$ cat src/rtl/disp_pkg.sv
// disp_pkg
//
// Purpose: shared constants and helpers for the display scan multiplexer.
//   clog2      - ceiling log2, usable in parameter/localparam expressions.
//   ANODE_OFF  - all-ones anode pattern (every digit dark); slice to DIGITS bits.
//   get_digit  - extracts one nibble from a packed multi-source BCD bus.
//
// Ports: none (package).

package disp_pkg;

    // Upper bounds for the generic helpers. The packed source bus is
    // zero-extended to MAX_BUS bits before nibble extraction, and nibbles
    // are returned in MAX_W bits for the caller to cast down to W.
    localparam int MAX_BUS    = 1024;
    localparam int MAX_W      = 16;
    localparam int MAX_DIGITS = 32;

    // Active-low anodes: all ones means nothing is lit.
    localparam logic [MAX_DIGITS-1:0] ANODE_OFF = '1;

    // Ceiling log2 with a fixed loop bound so it stays elaboration-friendly.
    function automatic int clog2(input int value);
        int result;
        result = 0;
        for (int i = 0; i < 31; i++) begin
            if ((1 << i) < value) begin
                result = i + 1;
            end
        end
        return result;
    endfunction

    // Source ch, digit d lives at bit offset (ch*digits + d)*w; digit 0 is
    // the least significant nibble of each source.
    function automatic logic [MAX_W-1:0] get_digit(
        input logic [MAX_BUS-1:0] src_data,
        input int                 ch,
        input int                 d,
        input int                 digits,
        input int                 w
    );
        logic [MAX_BUS-1:0] shifted;
        logic [MAX_W-1:0]   mask;
        shifted = src_data >> ((ch * digits + d) * w);
        mask    = (MAX_W'(1) << w) - MAX_W'(1);
        return shifted[MAX_W-1:0] & mask;
    endfunction

endpackage

$ cat src/rtl/disp_scan_tick.sv
// disp_scan_tick
//
// Purpose: digit-slot prescaler. Counts 0..SCAN_DIV-1 and wraps; slot_tick
//   is high for the whole cycle in which the count sits at SCAN_DIV-1, so
//   each digit slot lasts exactly SCAN_DIV clock cycles.
//
// Ports:
//   clk        in   system clock
//   rst_n      in   asynchronous active-low reset (count returns to 0)
//   slot_tick  out  end-of-slot strobe (combinational from the count)

module disp_scan_tick
    import disp_pkg::*;
#(
    parameter int SCAN_DIV = 50000
) (
    input  logic clk,
    input  logic rst_n,
    output logic slot_tick
);

    localparam int              PW   = clog2(SCAN_DIV);
    localparam logic [PW-1:0]   LAST = PW'(SCAN_DIV - 1);

    logic [PW-1:0] prescaler;

    assign slot_tick = (prescaler == LAST);

    // The wrap is an explicit compare so non-power-of-two dividers work.
    always_ff @(posedge clk or negedge rst_n) begin
        if (!rst_n) begin
            prescaler <= '0;
        end else if (slot_tick) begin
            prescaler <= '0;
        end else begin
            prescaler <= prescaler + PW'(1);
        end
    end

endmodule

$ cat src/rtl/disp_scan_mux.sv
// disp_scan_mux
//
// Purpose: picks one of NCH packed BCD sources and time-multiplexes its
//   DIGITS nibbles onto a shared 7-segment digit bus with one-hot
//   active-low anodes. The displayed source only changes on a frame
//   boundary, either from the manual select or by automatic rotation
//   every ROT_FRAMES frames.
//
// Optional feature: define DISP_SCAN_LEADING_ZERO_BLANK_EN to darken
//   leading zeros (digit 0 is always lit). Without it every digit is driven.
//
// Ports:
//   clk         in   system clock
//   rst_n       in   asynchronous active-low reset
//   src_data    in   NCH*DIGITS*W packed sources, source c digit d at
//                    bits [(c*DIGITS+d)*W +: W], sampled live every cycle
//   sel         in   manual source select (values >= NCH are ignored)
//   auto_en     in   1 = rotate sources automatically, 0 = manual
//   digit_out   out  nibble for the lit digit (registered)
//   an          out  active-low one-hot anodes (registered)
//   ch_active   out  source currently displayed (registered)
//   frame_tick  out  one-cycle pulse after the last slot of a frame

module disp_scan_mux
    import disp_pkg::*;
#(
    parameter  int W          = 4,
    parameter  int DIGITS     = 4,
    parameter  int NCH        = 2,
    parameter  int SCAN_DIV   = 50000,
    parameter  int ROT_FRAMES = 250,
    localparam int CW         = clog2(NCH)
) (
    input  logic                    clk,
    input  logic                    rst_n,
    input  logic [NCH*DIGITS*W-1:0] src_data,
    input  logic [CW-1:0]           sel,
    input  logic                    auto_en,
    output logic [W-1:0]            digit_out,
    output logic [DIGITS-1:0]       an,
    output logic [CW-1:0]           ch_active,
    output logic                    frame_tick
);

    localparam int IDXW = clog2(DIGITS);
    localparam int FCW  = clog2(ROT_FRAMES + 1);

    localparam logic [IDXW-1:0] LAST_DIGIT = IDXW'(DIGITS - 1);
    localparam logic [FCW-1:0]  LAST_FRAME = FCW'(ROT_FRAMES - 1);
    localparam logic [CW-1:0]   LAST_CH    = CW'(NCH - 1);
    // One bit wider than sel so the range check also works when NCH is a
    // power of two.
    localparam logic [CW:0]     SEL_LIMIT  = (CW + 1)'(NCH);

    logic                 slot_tick;
    logic                 frame_end;
    logic [IDXW-1:0]      digit_idx;
    logic [FCW-1:0]       frame_cnt;
    logic [MAX_BUS-1:0]   src_ext;
    logic [W-1:0]         cur_digit;
    logic                 blank_digit;
`ifdef DISP_SCAN_LEADING_ZERO_BLANK_EN
    logic                 upper_zero;
`endif

    disp_scan_tick #(
        .SCAN_DIV (SCAN_DIV)
    ) u_tick (
        .clk       (clk),
        .rst_n     (rst_n),
        .slot_tick (slot_tick)
    );

    assign frame_end = slot_tick && (digit_idx == LAST_DIGIT);
    assign src_ext   = MAX_BUS'(src_data);

    // Digit index steps once per slot and wraps after the last digit.
    always_ff @(posedge clk or negedge rst_n) begin
        if (!rst_n) begin
            digit_idx <= '0;
        end else if (slot_tick) begin
            if (digit_idx == LAST_DIGIT) begin
                digit_idx <= '0;
            end else begin
                digit_idx <= digit_idx + IDXW'(1);
            end
        end
    end

    // Source selection is only re-evaluated at frame end so a frame never
    // mixes digits from two sources. In manual mode the frame counter is
    // parked at 0, so switching to auto always starts a fresh count.
    always_ff @(posedge clk or negedge rst_n) begin
        if (!rst_n) begin
            ch_active <= '0;
            frame_cnt <= '0;
        end else if (frame_end) begin
            if (auto_en) begin
                if (frame_cnt == LAST_FRAME) begin
                    frame_cnt <= '0;
                    if (ch_active == LAST_CH) begin
                        ch_active <= '0;
                    end else begin
                        ch_active <= ch_active + CW'(1);
                    end
                end else begin
                    frame_cnt <= frame_cnt + FCW'(1);
                end
            end else begin
                frame_cnt <= '0;
                if ({1'b0, sel} < SEL_LIMIT) begin
                    ch_active <= sel;
                end
            end
        end
    end

    // Nibble for the current slot. With leading-zero blanking, a digit above
    // 0 goes dark when it and every more significant digit are zero, judged
    // on the same cycle's source data as the digit value itself.
    always_comb begin
        cur_digit   = W'(get_digit(src_ext, int'(ch_active), int'(digit_idx), DIGITS, W));
        blank_digit = 1'b0;
`ifdef DISP_SCAN_LEADING_ZERO_BLANK_EN
        upper_zero = 1'b1;
        for (int k = 0; k < DIGITS; k++) begin
            if ((k >= int'(digit_idx)) &&
                (get_digit(src_ext, int'(ch_active), k, DIGITS, W) != '0)) begin
                upper_zero = 1'b0;
            end
        end
        blank_digit = upper_zero && (digit_idx != '0);
`endif
    end

    // Output register: one cycle behind the index/channel, anodes dark in
    // reset so the display stays blank until the first post-reset edge.
    always_ff @(posedge clk or negedge rst_n) begin
        if (!rst_n) begin
            digit_out  <= '0;
            an         <= ANODE_OFF[DIGITS-1:0];
            frame_tick <= 1'b0;
        end else begin
            frame_tick <= frame_end;
            if (blank_digit) begin
                digit_out <= '0;
                an        <= ANODE_OFF[DIGITS-1:0];
            end else begin
                digit_out <= cur_digit;
                an        <= ~(DIGITS'(1) << digit_idx);
            end
        end
    end

endmodule

$ cat config.mk
export PLATFORM = asap7
export DESIGN_NAME = disp_scan_mux
export DESIGN_NICKNAME = d
export VERILOG_FILES = /design/src/rtl/disp_pkg.sv /design/src/rtl/disp_scan_tick.sv /design/src/rtl/disp_scan_mux.sv
export SDC_FILE = /design/constraint.sdc
export NUM_CORES = 1
export LEC_CHECK = 0
export ABC_AREA = 1
export BUFFER_PORTS_ARGS = -buffer_cell BUFx4_ASAP7_75t_R
export CAP_MARGIN = 20
export CORE_MARGIN = 0.5
export CORE_UTILIZATION = 25
export CORNER = WC
export CTS_CLUSTER_SIZE = 30
export DETAILED_ROUTE_END_ITERATION = 7
export GPL_TIMING_DRIVEN = 0
export SYNTH_ARGS = -nofsm -noshare
export SYNTH_HDL_FRONTEND = slang
export SYNTH_HIERARCHICAL = 1
export SYNTH_MINIMUM_KEEP_SIZE = 0
export SYNTH_SLANG_ARGS = --single-unit
$ cat constraint.sdc
# times in ps, capacitances in fF
create_clock -name clk -period 670 [get_ports clk]
set_clock_uncertainty 20 [all_clocks]
set_input_delay 201 -clock clk [delete_from_list [all_inputs] [get_ports clk]]
set_output_delay 201 -clock clk [all_outputs]
set_load 0.5 [all_outputs]
==> results.md, run 1 <==
- Clk sinks: 36
- Max Fanout on Critical Path: 7
- IO Pins: 46
- Row count: 43
- Vias in the first global route: 2269
- Drt pass-1 iters: 2
- Most instantiated cells after synthesis: DFFASRHQNx1 (36), INVx1 (36), NOR2x1 (33), NAND2x1 (29), OAI21x1 (13)
- Combinational share of power: 13.9%
- Setup crit end kind: primary output
- CTS clk-pin slew, worst paths: 35 ps
- Drt initial violations: 36
- Flop2flop setup slack: 147 ps
- Ant. Diodes: 0
- Routed wl M3: 289 um
- Setup-failing EPs final: 0
- Wire length on M2: 227 um
- Max Root-Sink Buffers: 2
- Top cell type's share of synthesized area: 39.4%
- Slew HR: 55.7%
- FFs w/ async S/R, synth: 100%
- Simple-gate share of the synthesized area: 30.7%
- Antenna Nets Post-Route: 0
- PwrDens: 1750 nW/um^2
- Xor and xnor area share after synthesis: 6.98%
- Register area share after synthesis: 39.4%
- CP Class: reg -> out
- Tot Pwr: 77.0 uW
- Worst Hold Class: reg -> reg
- Hold Startpoint: u_tick/prescaler[0]$_DFF_PN0_
- Pint: 54.3 uW
- # placed instances: 408
- R2r endpoint: frame_cnt[3]$_DFFE_PN0P_
- Max-cap violations: 0
- Die Wd: 12.8 um
- Nets@finish: 365
- Synth warnings: 33
- #FFs+latches synth: 36
- Final Hold Vio Count: 0
- Postcts setup bufs: 0
- Post-synthesis compound-gate area fraction: 15.7%
- Detail Placement HPWL: 451 um
- Synthesized-area fraction occupied by adder cells: 0%
- Worst VDD drop: 552 uV
- Ranking of synthesized cells by area: DFFASRHQNx1 (39%), NOR2x1 (8.3%), NAND2x1 (7.3%)
- Worst Tran Pin Value: 142 ps
- Synthesized cell area: 34.7 um^2
- CTS resizes: 0
- Overall Global Routing Usage: 4.55%
- Starting Density: 25.5%
- FMAX: 1.81 GHz
- First-pass GRT wire length: 970 um
- Count of different cell masters after synthesis: 26
- Hold endpoint: u_tick/prescaler[0]$_DFF_PN0_
- Status: complete, no violations
- IO Port Bufs: 45
- Die Y: 12.8 um
- Area Overhead vs Synth: 27.3%
- Cts hold-fix bufs: 0
- RSZ-0062 raised after global routing: false
- Largest net degree at the start of global routing: 37
- Via count: 2257
- Share of total power in the clock network: 44.3%
- Worst EP required: 449 ps
- WL final: 571 um
- Leakage Power: 0.452 uW
- M4 wire len: 28 um
- Synthesized instance count: 243
- H-tree depth: 2
- GR Overflow Total: 0
- CP Launch Type: flip-flop
- Final setup TNS: 0 ps
- Fin crit period: 553 ps
- RR Startpoint: u_tick/prescaler[8]$_DFF_PN0_
- Synth Flop Type: DFFASRHQNx1
- Design Area, Final: 44.1 um^2
- Flop pwr share: 41.8%
- Fin crit share: 82.6%
- Post-synth top area cell: DFFASRHQNx1
- Skew-Pair Late Insertion Delay: 80 ps
- Core area: 136 um^2
- Layout cell share with drive strength beyond 1: 30.3%
- CP arrival: 332 ps
- Post-route DRC: 0
- R2R cell count: 8
- Die area: 163 um^2
- Switch Pwr: 22.3 uW
- CTS tree: built
- Post-synthesis average cell area: 0.143 um^2
- Worst hold stages: 0
- Slew Limit Fails: 0
- TritonCTS Buffers: 5
- Final GP Congestion: 0.512
- WL/cell: 1.37 um
- Root buf cell: BUFx4
- Non-filler cells, final: 416
- Vias/cell: 5.43
- Placed Area: 43.3 um^2
- Sw Share: 28.9%
- Largest family of logic cells by synthesized area: simple AND/OR/NAND/NOR gates
[layout make-up]
type	count	area [um^2]
Fill cell	633	91.9
Multi-Input combinational cell	161	18.5
Sequential cell	36	13.6
Timing Repair Buffer	45	4.59
Tap cell	86	2.51
Inverter	39	1.76
Tie cell	36	1.57
Clock buffer	6	0.714
Buffer	5	0.656
Clock inverter	2	0.160
[cell usage in the layout (no fill, tap or decap)]
cell         netlist  routed
AND2x2             5       5
NOR2x2            10      10
AOI21x1            9       9
INVx4              0       1
OAI21x1           13      13
NOR3x2             1       1
BUFx2              1       1
OA21x2             4       4
XNOR2x2            6       6
TIEHIx1            2      36
XOR2x1             1       1
INVx2              2       2
INVx1             36      36
BUFx6f             4       4
BUFx10             0       1
AO22x1            11      11
AOI22x1            4       4
AND3x1             4       4
NAND3x1            4       4
XOR2x2             8       8
NAND2x1           29      29
INVx3              1       2
AO21x1             5       5
DFFASRHQNx1       36      36
NOR3x1             7       7
AND4x1             2       2
NAND2x2            5       5
BUFx4              0      50
NOR2x1            33      33
[routing by layer]
metal / track usage, % / share of wire, % / vias to the layer above
M1: - / - / 897
M5: 1.46 / 4.6 / 2
M3: 9.04 / 51 / 80
M4: 1.54 / 4.9 / 37
M7: 0 / 0 / -
M2: 10.2 / 40 / 1239
M6: 0 / 0 / 2
[power groups by stage]
stage                     Combinational (uW)  Sequential [uW]  Clock [uW]
final                                   10.7             32.2        34.1
after global routing                    11.4             32.2        36.7
after CTS                               10.8             32.2        35.3
after detailed placement                10.8             33.1           0
after global placement                  10.8             33.1           0
after floorplan                         4.09             33.1           0
[metrics by stage]
stage	utilization (%)	setup WS [ps]	hold slack [ps]
2_1_floorplan	-	184	73.8
3_3_place_gp	31.8	150	75.8
3_5_place_dp	31.8	144	77.3
4_1_cts	32.4	113	77.2
5_1_grt	32.4	99.4	78.4
6_report	32.4	117	76.7
[logic make-up after synthesis]
| kind of cell | Yosys count |
|---|---|
| xor+xnor | 15 |
| compound gates | 46 |
| other cells | 2 |
| buf+inv | 44 |
| flops | 36 |
| simple gates | 100 |
[worst max-delay path, cell delays in order, from the launching register on]
cell and delay, ps:
DFFASRHQNx1 88, BUFx2 53, INVx1 54, BUFx4 57
[how the worst max path moves through the flow]
stage	end	slack, ps	startpoint	cells after the start
6_report	ch_active	117	ch_active$_DFFE_PN0P_	3
5_1_grt	ch_active	99	ch_active$_DFFE_PN0P_	3
4_1_cts	ch_active	113	ch_active$_DFFE_PN0P_	3
3_5_place_dp	frame_cnt[3]$_DFFE_PN0P_	144	u_tick/prescaler[8]$_DFF_PN0_	8
3_3_place_gp	frame_cnt[3]$_DFFE_PN0P_	150	u_tick/prescaler[8]$_DFF_PN0_	8
2_1_floorplan	frame_cnt[3]$_DFFE_PN0P_	184	u_tick/prescaler[8]$_DFF_PN0_	8
[flip-flops by register name (all words and copies together), names as in the netlist]
signal / count
ch_active: 1
an: 4
frame_cnt: 8
digit_idx: 2
digit_out: 4
frame_tick: 1
u_tick/prescaler: 16
Power figures use the tool's default switching activity.
==> inputs of run 2 (changes only) <==
- ABC_AREA: 1 -> 0
- clock period: 670 -> 490 ps (I/O delays scaled with it)
==> run 2 against run 1 <==
Against the previous run: the flow now finishes with violations (setup timing); first-iteration DRC count is 8.3% lower; synthesized area is 19% lower; clock power rose by 13%; hold slack worse by 15 ps; sequential cell count is the same; register-to-register slack got worse by 160 ps; worst setup slack worse by 130 ps; die area fell by 18%; largest power group is now registers; count of clock-buffer cells in the layout is 1 higher; total power is 22% higher; routed wire length decreased by 2.5%; non-clock buffer count rose by 23.
==> results.md, run 2 <==
- Core area: 107 um^2
- Overall Global Routing Usage: 5.20%
- Die Y: 11.6 um
- Drt initial violations: 33
- Post-route DRC: 0
- RSZ-0062 raised after global routing: true
- Area Overhead vs Synth: 38.1%
- CTS clk-pin slew, worst paths: 57 ps
- Post-synth top area cell: DFFASRHQNx1
- Post-synthesis average cell area: 0.145 um^2
- Max Root-Sink Buffers: 2
- CP Class: reg -> reg
- Largest net degree at the start of global routing: 37
- Max FFs per register: 16
- Antenna Nets Post-Route: 0
- Largest registers: u_tick/prescaler x16, frame_cnt x8
- Synthesized instance count: 192
- Most common cell in the netlist: DFFASRHQNx1
- Most frequent cells in the layout: BUFx4 (45), DFFASRHQNx1 (36), TIEHIx1 (36)
- Worst VDD drop: 854 uV
- Final Hold Vio Count: 0
- Die area: 134 um^2
- CP Launch Type: flip-flop
- Ant. Diodes: 0
- GR Overflow Total: 0
- Largest reg by FF count: u_tick/prescaler
- Row count: 38
- Fin crit period: 502 ps
- Most instantiated cells after synthesis: DFFASRHQNx1 (36), INVx1 (33), AO21x1 (19), AND2x2 (14)
- First-pass GRT wire length: 923 um
- FFs w/ async S/R, synth: 100%
- Synth Flop Type: DFFASRHQNx1
- CTS tree: built
- Vias in the first global route: 2090
- Worst EP required: 522 ps
- Design Area, Final: 38.5 um^2
- WL/cell: 1.48 um
- Fin Hold WS: 61.5 ps
- Ranking of synthesized cells by area: DFFASRHQNx1 (49%), AO21x1 (6.0%), INVx1 (5.2%)
- Failing checks: setup timing
- Max Fanout on Critical Path: 3
- Nets@finish: 335
- Setup-failing EPs final: 3
- Detail Placement HPWL: 408 um
- Setup crit end kind: flip-flop
- Layout cell share with drive strength beyond 1: 44.7%
- Final GP Congestion: 0.526
- CP arrival: 534 ps
- Root buf cell: BUFx2
- Max-cap violations: 0
- H-tree depth: 2
- Tot Pwr: 94.1 uW
- #FFs+latches synth: 36
- TritonCTS Buffers: 5
- Skew-Pair Late Insertion Delay: 80 ps
- PwrDens: 2440 nW/um^2
- Status: complete, but fails checks
- Starting Density: 26.0%
- Slew Limit Fails: 0
- Core Util, Final: 35.9%
- Slew HR: 54.6%
- Final setup TNS: -16.1 ps
- Synthesized cell area: 27.9 um^2
- Via count: 2148
- Die Wd: 11.6 um
- Register area share after synthesis: 48.9%
- FMAX: 1.99 GHz
- Top cell type's share of synthesized area: 48.9%
- Vias/cell: 5.71
- Synth warnings: 33
- Clk sinks: 36
- Count of different cell masters after synthesis: 31
- Worst Tran Pin Value: 145 ps
- Placed Area: 36.3 um^2
- Most common cell after layout, fill and taps aside: BUFx4
- IO Pins: 46
- IO Port Bufs: 45
- Leakage Power: 0.447 uW
- Drt pass-1 iters: 3
- Final setup margin: -12.1 ps
- Worst Hold Class: in -> async
- Fin crit share: 102%
- WL final: 557 um
## run 2: cell count changes in the layout (fill, tap and decap cells not counted), moves of 7 or more
cell	delta
OR3x1	+8
BUFx2	+30
AO22x1	-10
NOR2x2	-9
AO21x1	+14
INVx1	-9
NOR3x1	-7
OR4x1	+8
NAND2x1	-23
AND2x2	+9
AOI21x1	-9
NOR2x1	-32
## run 2: kinds of logic (layout without fill, tap and decap cells)
group	count (synthesis)	in the layout	synth area share [%]
xor gates and xnor gates	11	11	6.42
and+or+nand+nor	58	58	19.6
other	2	36	0.313
AOI/OAI and AO/OA	45	45	17.2
buffers and inverters	40	114	7.57
DFF	36	36	48.9
## run 2: timing repair
action | CTS | global route
resized for setup | 2 | 1
hold buffers | 0 | 0
pin swaps | 2 | 3
setup endpoints to repair | 9 | 6
setup buffers | 16 | 5
cloned | 0 | 0
## run 2: layout make-up
class / instances / area, um^2
Buffer: 7 / 0.671
Clock buffer: 7 / 0.612
Clock inverter: 1 / 0.0875
Fill cell: 527 / 68.9
Inverter: 33 / 1.55
Multi-Input combinational cell: 114 / 12.1
Sequential cell: 36 / 13.6
Tap cell: 76 / 2.22
Tie cell: 36 / 1.57
Timing Repair Buffer: 66 / 6.12
## run 2: per-layer routing
metal	vias to the layer above	track usage, %	wire length (um)
M2	1193	11.7	220
M7	-	0	0
M4	38	1.88	33
M3	95	10.2	269
M1	822	-	-
M6	0	0	0
M5	0	1.75	33
## run 2: worst max-delay path, stage by stage (launching register included)
cell         delay, ps
DFFASRHQNx1        100
INVx1               23
OR4x1               57
OR4x2               79
INVx3               21
INVx2               15
OR5x1               73
XOR2x2              56
AND2x2              28
## run 2: per-stage QoR
| stage | setup slack (ps) | cells |
|---|---|---|
| 2_1_floorplan | -37.2 | 226 |
| 3_5_place_dp | -69.7 | 347 |
| 4_1_cts | -11.3 | 371 |
| 3_3_place_gp | -66.4 | 347 |
| 6_report | -12.1 | 376 |
| 5_1_grt | -21.5 | 376 |
## run 2: report_power, final
group	switching [uW]	internal, uW	leakage (uW)
Clock	22.6	15.9	0.0104
Combinational	4.97	7.62	0.361
Sequential	0.121	42.4	0.0753
## run 2: final timing paths
kind                       slack [ps]                          start  cells after the start                  endpoint
min                                62                          rst_n                      1      frame_tick$_DFF_PN0_
min reg2reg                        88       frame_cnt[7]$_DFFE_PN0P_                      2  frame_cnt[7]$_DFFE_PN0P_
min in group clk                   88       frame_cnt[7]$_DFFE_PN0P_                      2  frame_cnt[7]$_DFFE_PN0P_
max in group asynchronous         297                          rst_n                      1           an[0]$_DFF_PN1_
max reg2reg                       -12  u_tick/prescaler[7]$_DFF_PN0_                      8  frame_cnt[6]$_DFFE_PN0P_
max                               -12  u_tick/prescaler[7]$_DFF_PN0_                      8  frame_cnt[6]$_DFFE_PN0P_
==> inputs of run 3 (changes only) <==
- CORE_UTILIZATION: 25 -> 50
- PLACE_DENSITY: not set -> 0.78
==> run 3 against run 2 <==
Against the previous run: the run still ends with setup timing unresolved; register-to-register slack lost 2 ps; critical path depth did not move; via count down 1.2%; combinational power about the same; worst setup slack got worse by 2.0 ps; die area down 46%; hold slack worse by 1.4 ps; sequential cell count is the same; count of clock-buffer cells in the layout shrank 2; fmax fell by 0.39%; largest power group unchanged; highest routed layer unchanged.
==> results.md, run 3 (same netlist as run 2, synthesis figures left out) <==
- Antenna Nets Post-Route: 0
- Via count: 2123
- Area Overhead vs Synth: 36.1%
- IO Pins: 46
- Nets@finish: 338
- Setup crit end kind: flip-flop
- Max-cap violations: 0
- Sw Share: 31.9%
- Root buf cell: BUFx2
- Slew HR: 59.1%
- RR Startpoint: u_tick/prescaler[13]$_DFF_PN0_
- Overall Global Routing Usage: 9.58%
- Final GP Congestion: 0.509
- Pint: 60.3 uW
- M4 wire len: 40 um
- Switch Pwr: 28.4 uW
- Most frequent cells in the layout: BUFx4 (45), DFFASRHQNx1 (36), TIEHIx1 (36)
- Flop2flop setup slack: -14 ps
- Worst Hold Class: in -> async
- Most common cell after layout, fill and taps aside: BUFx4
- Worst path slowest cell: DFFASRHQNx1
- Core area: 53.9 um^2
- CP bufs+invs: 3
- Drt pass-1 iters: 2
- Detail Placement HPWL: 371 um
- Starting Density: 51.8%
- WL/cell: 1.41 um
- Crit path max-delay family: simple AND/OR/NAND/NOR gates
- Largest net degree at the start of global routing: 37
- CTS clk-pin slew, worst paths: 55 ps
- Fin crit share: 103%
- WL final: 504 um
- Leakage Power: 0.449 uW
- Final setup margin: -14.1 ps
- Setup-failing EPs final: 1
- Wire length on M2: 171 um
- # placed instances: 325
- CP startpoint: u_tick/prescaler[13]$_DFF_PN0_
- Die Y: 8.47 um
- R2r endpoint: frame_cnt[6]$_DFFE_PN0P_
- Critical Path Stages: 8
- Share of total power in the clock network: 37.9%
- Post-route DRC: 0
- Worst Tran Pin Value: 131 ps
- Largest reg by FF count: u_tick/prescaler
- PwrDens: 2350 nW/um^2
- H-tree depth: 2
- Die Wd: 8.47 um
- Final Hold Vio Count: 0
- Non-filler cells, final: 357
- GR Overflow Total: 0
- Worst path most repeated cell: INVx2
- Max Root-Sink Buffers: 2
- Layout cell share with drive strength beyond 1: 45.2%
- Largest registers: u_tick/prescaler x16, frame_cnt x8
- RSZ-0062 raised after global routing: true
- IO Port Bufs: 45
- CTS tree: built
- FMAX: 1.98 GHz
- Worst setup path end: frame_cnt[6]$_DFFE_PN0P_
- Worst slack at placement: -67.8 ps
- CP Class: reg -> reg
- Status: complete, but fails checks
- Ant. Diodes: 0
- TritonCTS Buffers: 5
- Die area: 71.8 um^2
- Worst VDD drop: 786 uV
- CP arrival: 536 ps
- Combinational share of power: 14.4%
- Failing checks: setup timing
- Cell Chain, Critical Path: INVx2 -> OR4x1 -> OR4x2 -> INVx3 -> INVx2 -> OR5x1 -> XOR2x2 -> AND2x2
- Max FFs per register: 16
- Slew Limit Fails: 0
- Drt initial violations: 58
- R2R cell count: 8
- Clk sinks: 36
- Fin crit period: 504 ps
- CP Launch Type: flip-flop
- Worst EP required: 522 ps
- Row count: 27
- Routed wl M3: 263 um
- Critical Path Max Stage Delay: 104 ps
- Flop pwr share: 47.7%
- Vias in the first global route: 2070
- Skew-Pair Late Insertion Delay: 79 ps
- Vias/cell: 5.95
- First-pass GRT wire length: 847 um
- Max Fanout on Critical Path: 3
run 3: cell count changes in the layout (fill, tap and decap cells not counted):
cell / previous run / this run
BUFx2: 31 / 33
BUFx8: 1 / 0
INVx3: 1 / 4
INVx4: 1 / 0
run 3: repair_timing:
action,CTS,global route
setup endpoints to repair,9,5
hold buffers,0,0
setup buffers,20,4
pin swaps,2,4
gates resized for setup,2,1
run 3: worst register-to-register path, stage by stage (launching register included):
cell and delay, ps:
DFFASRHQNx1 104, INVx2 19, OR4x1 59, OR4x2 79, INVx3 21, INVx2 15, OR5x1 80, XOR2x2 54
AND2x2 28
run 3: area by class of cell:
cell class | count | area (um^2)
Buffer | 7 | 0.671
Multi-Input combinational cell | 114 | 12.1
Timing Repair Buffer | 69 | 6.34
Clock inverter | 3 | 0.219
Inverter | 33 | 1.55
Fill cell | 271 | 15.9
Tie cell | 36 | 1.57
Clock buffer | 5 | 0.365
Tap cell | 54 | 1.57
Sequential cell | 36 | 13.6
run 3: worst min-delay path by stage:
stage	slack, ps	depth (start not counted)	start	to
final	60	1	rst_n	u_tick/prescaler[1]$_DFF_PN0_
after global placement	74	0	u_tick/prescaler[0]$_DFF_PN0_	u_tick/prescaler[0]$_DFF_PN0_
after global routing	57	1	rst_n	u_tick/prescaler[0]$_DFF_PN0_
after CTS	61	1	rst_n	u_tick/prescaler[1]$_DFF_PN0_
after detailed placement	76	0	u_tick/prescaler[0]$_DFF_PN0_	u_tick/prescaler[0]$_DFF_PN0_
after floorplan	70	0	u_tick/prescaler[0]$_DFF_PN0_	u_tick/prescaler[0]$_DFF_PN0_
run 3: power groups by stage:
| stage | clock network, uW | registers, uW | logic, uW |
|---|---|---|---|
| after floorplan | 0 | 44.0 | 4.56 |
| after global placement | 0 | 44.0 | 12.7 |
| after detailed placement | 0 | 44.0 | 12.8 |
| after CTS | 34.3 | 42.6 | 12.8 |
| after global routing | 36.4 | 42.6 | 13.6 |
| final | 33.8 | 42.6 | 12.9 |
run 3: layer usage:
layer  share of wire (%)  vias up  GRT usage [%]
M3                    52      136           20.3
M7                     0        -              0
M5                   5.8        0           3.62
M2                    34     1126           19.9
M1                     -      826              -
M6                     0        0              0
M4                   7.9       35           2.99
run 3: metrics by stage:
| step | total power (uW) | hold WS [ps] | setup TNS (ps) | util [%] | cell area (um^2) |
|---|---|---|---|---|---|
| floorplan | 48.6 | 69.8 | -118 | - | 29.5 |
| global placement | 56.7 | 73.6 | -380 | 66.1 | 35.6 |
| detailed placement | 56.8 | 75.8 | -416 | 66.1 | 35.6 |
| CTS | 89.7 | 60.7 | -4.68 | 69.9 | 37.7 |
| global route | 92.6 | 57.3 | -31.5 | 70.5 | 38.0 |
| finish | 89.2 | 60.1 | -14.1 | 70.5 | 38.0 |
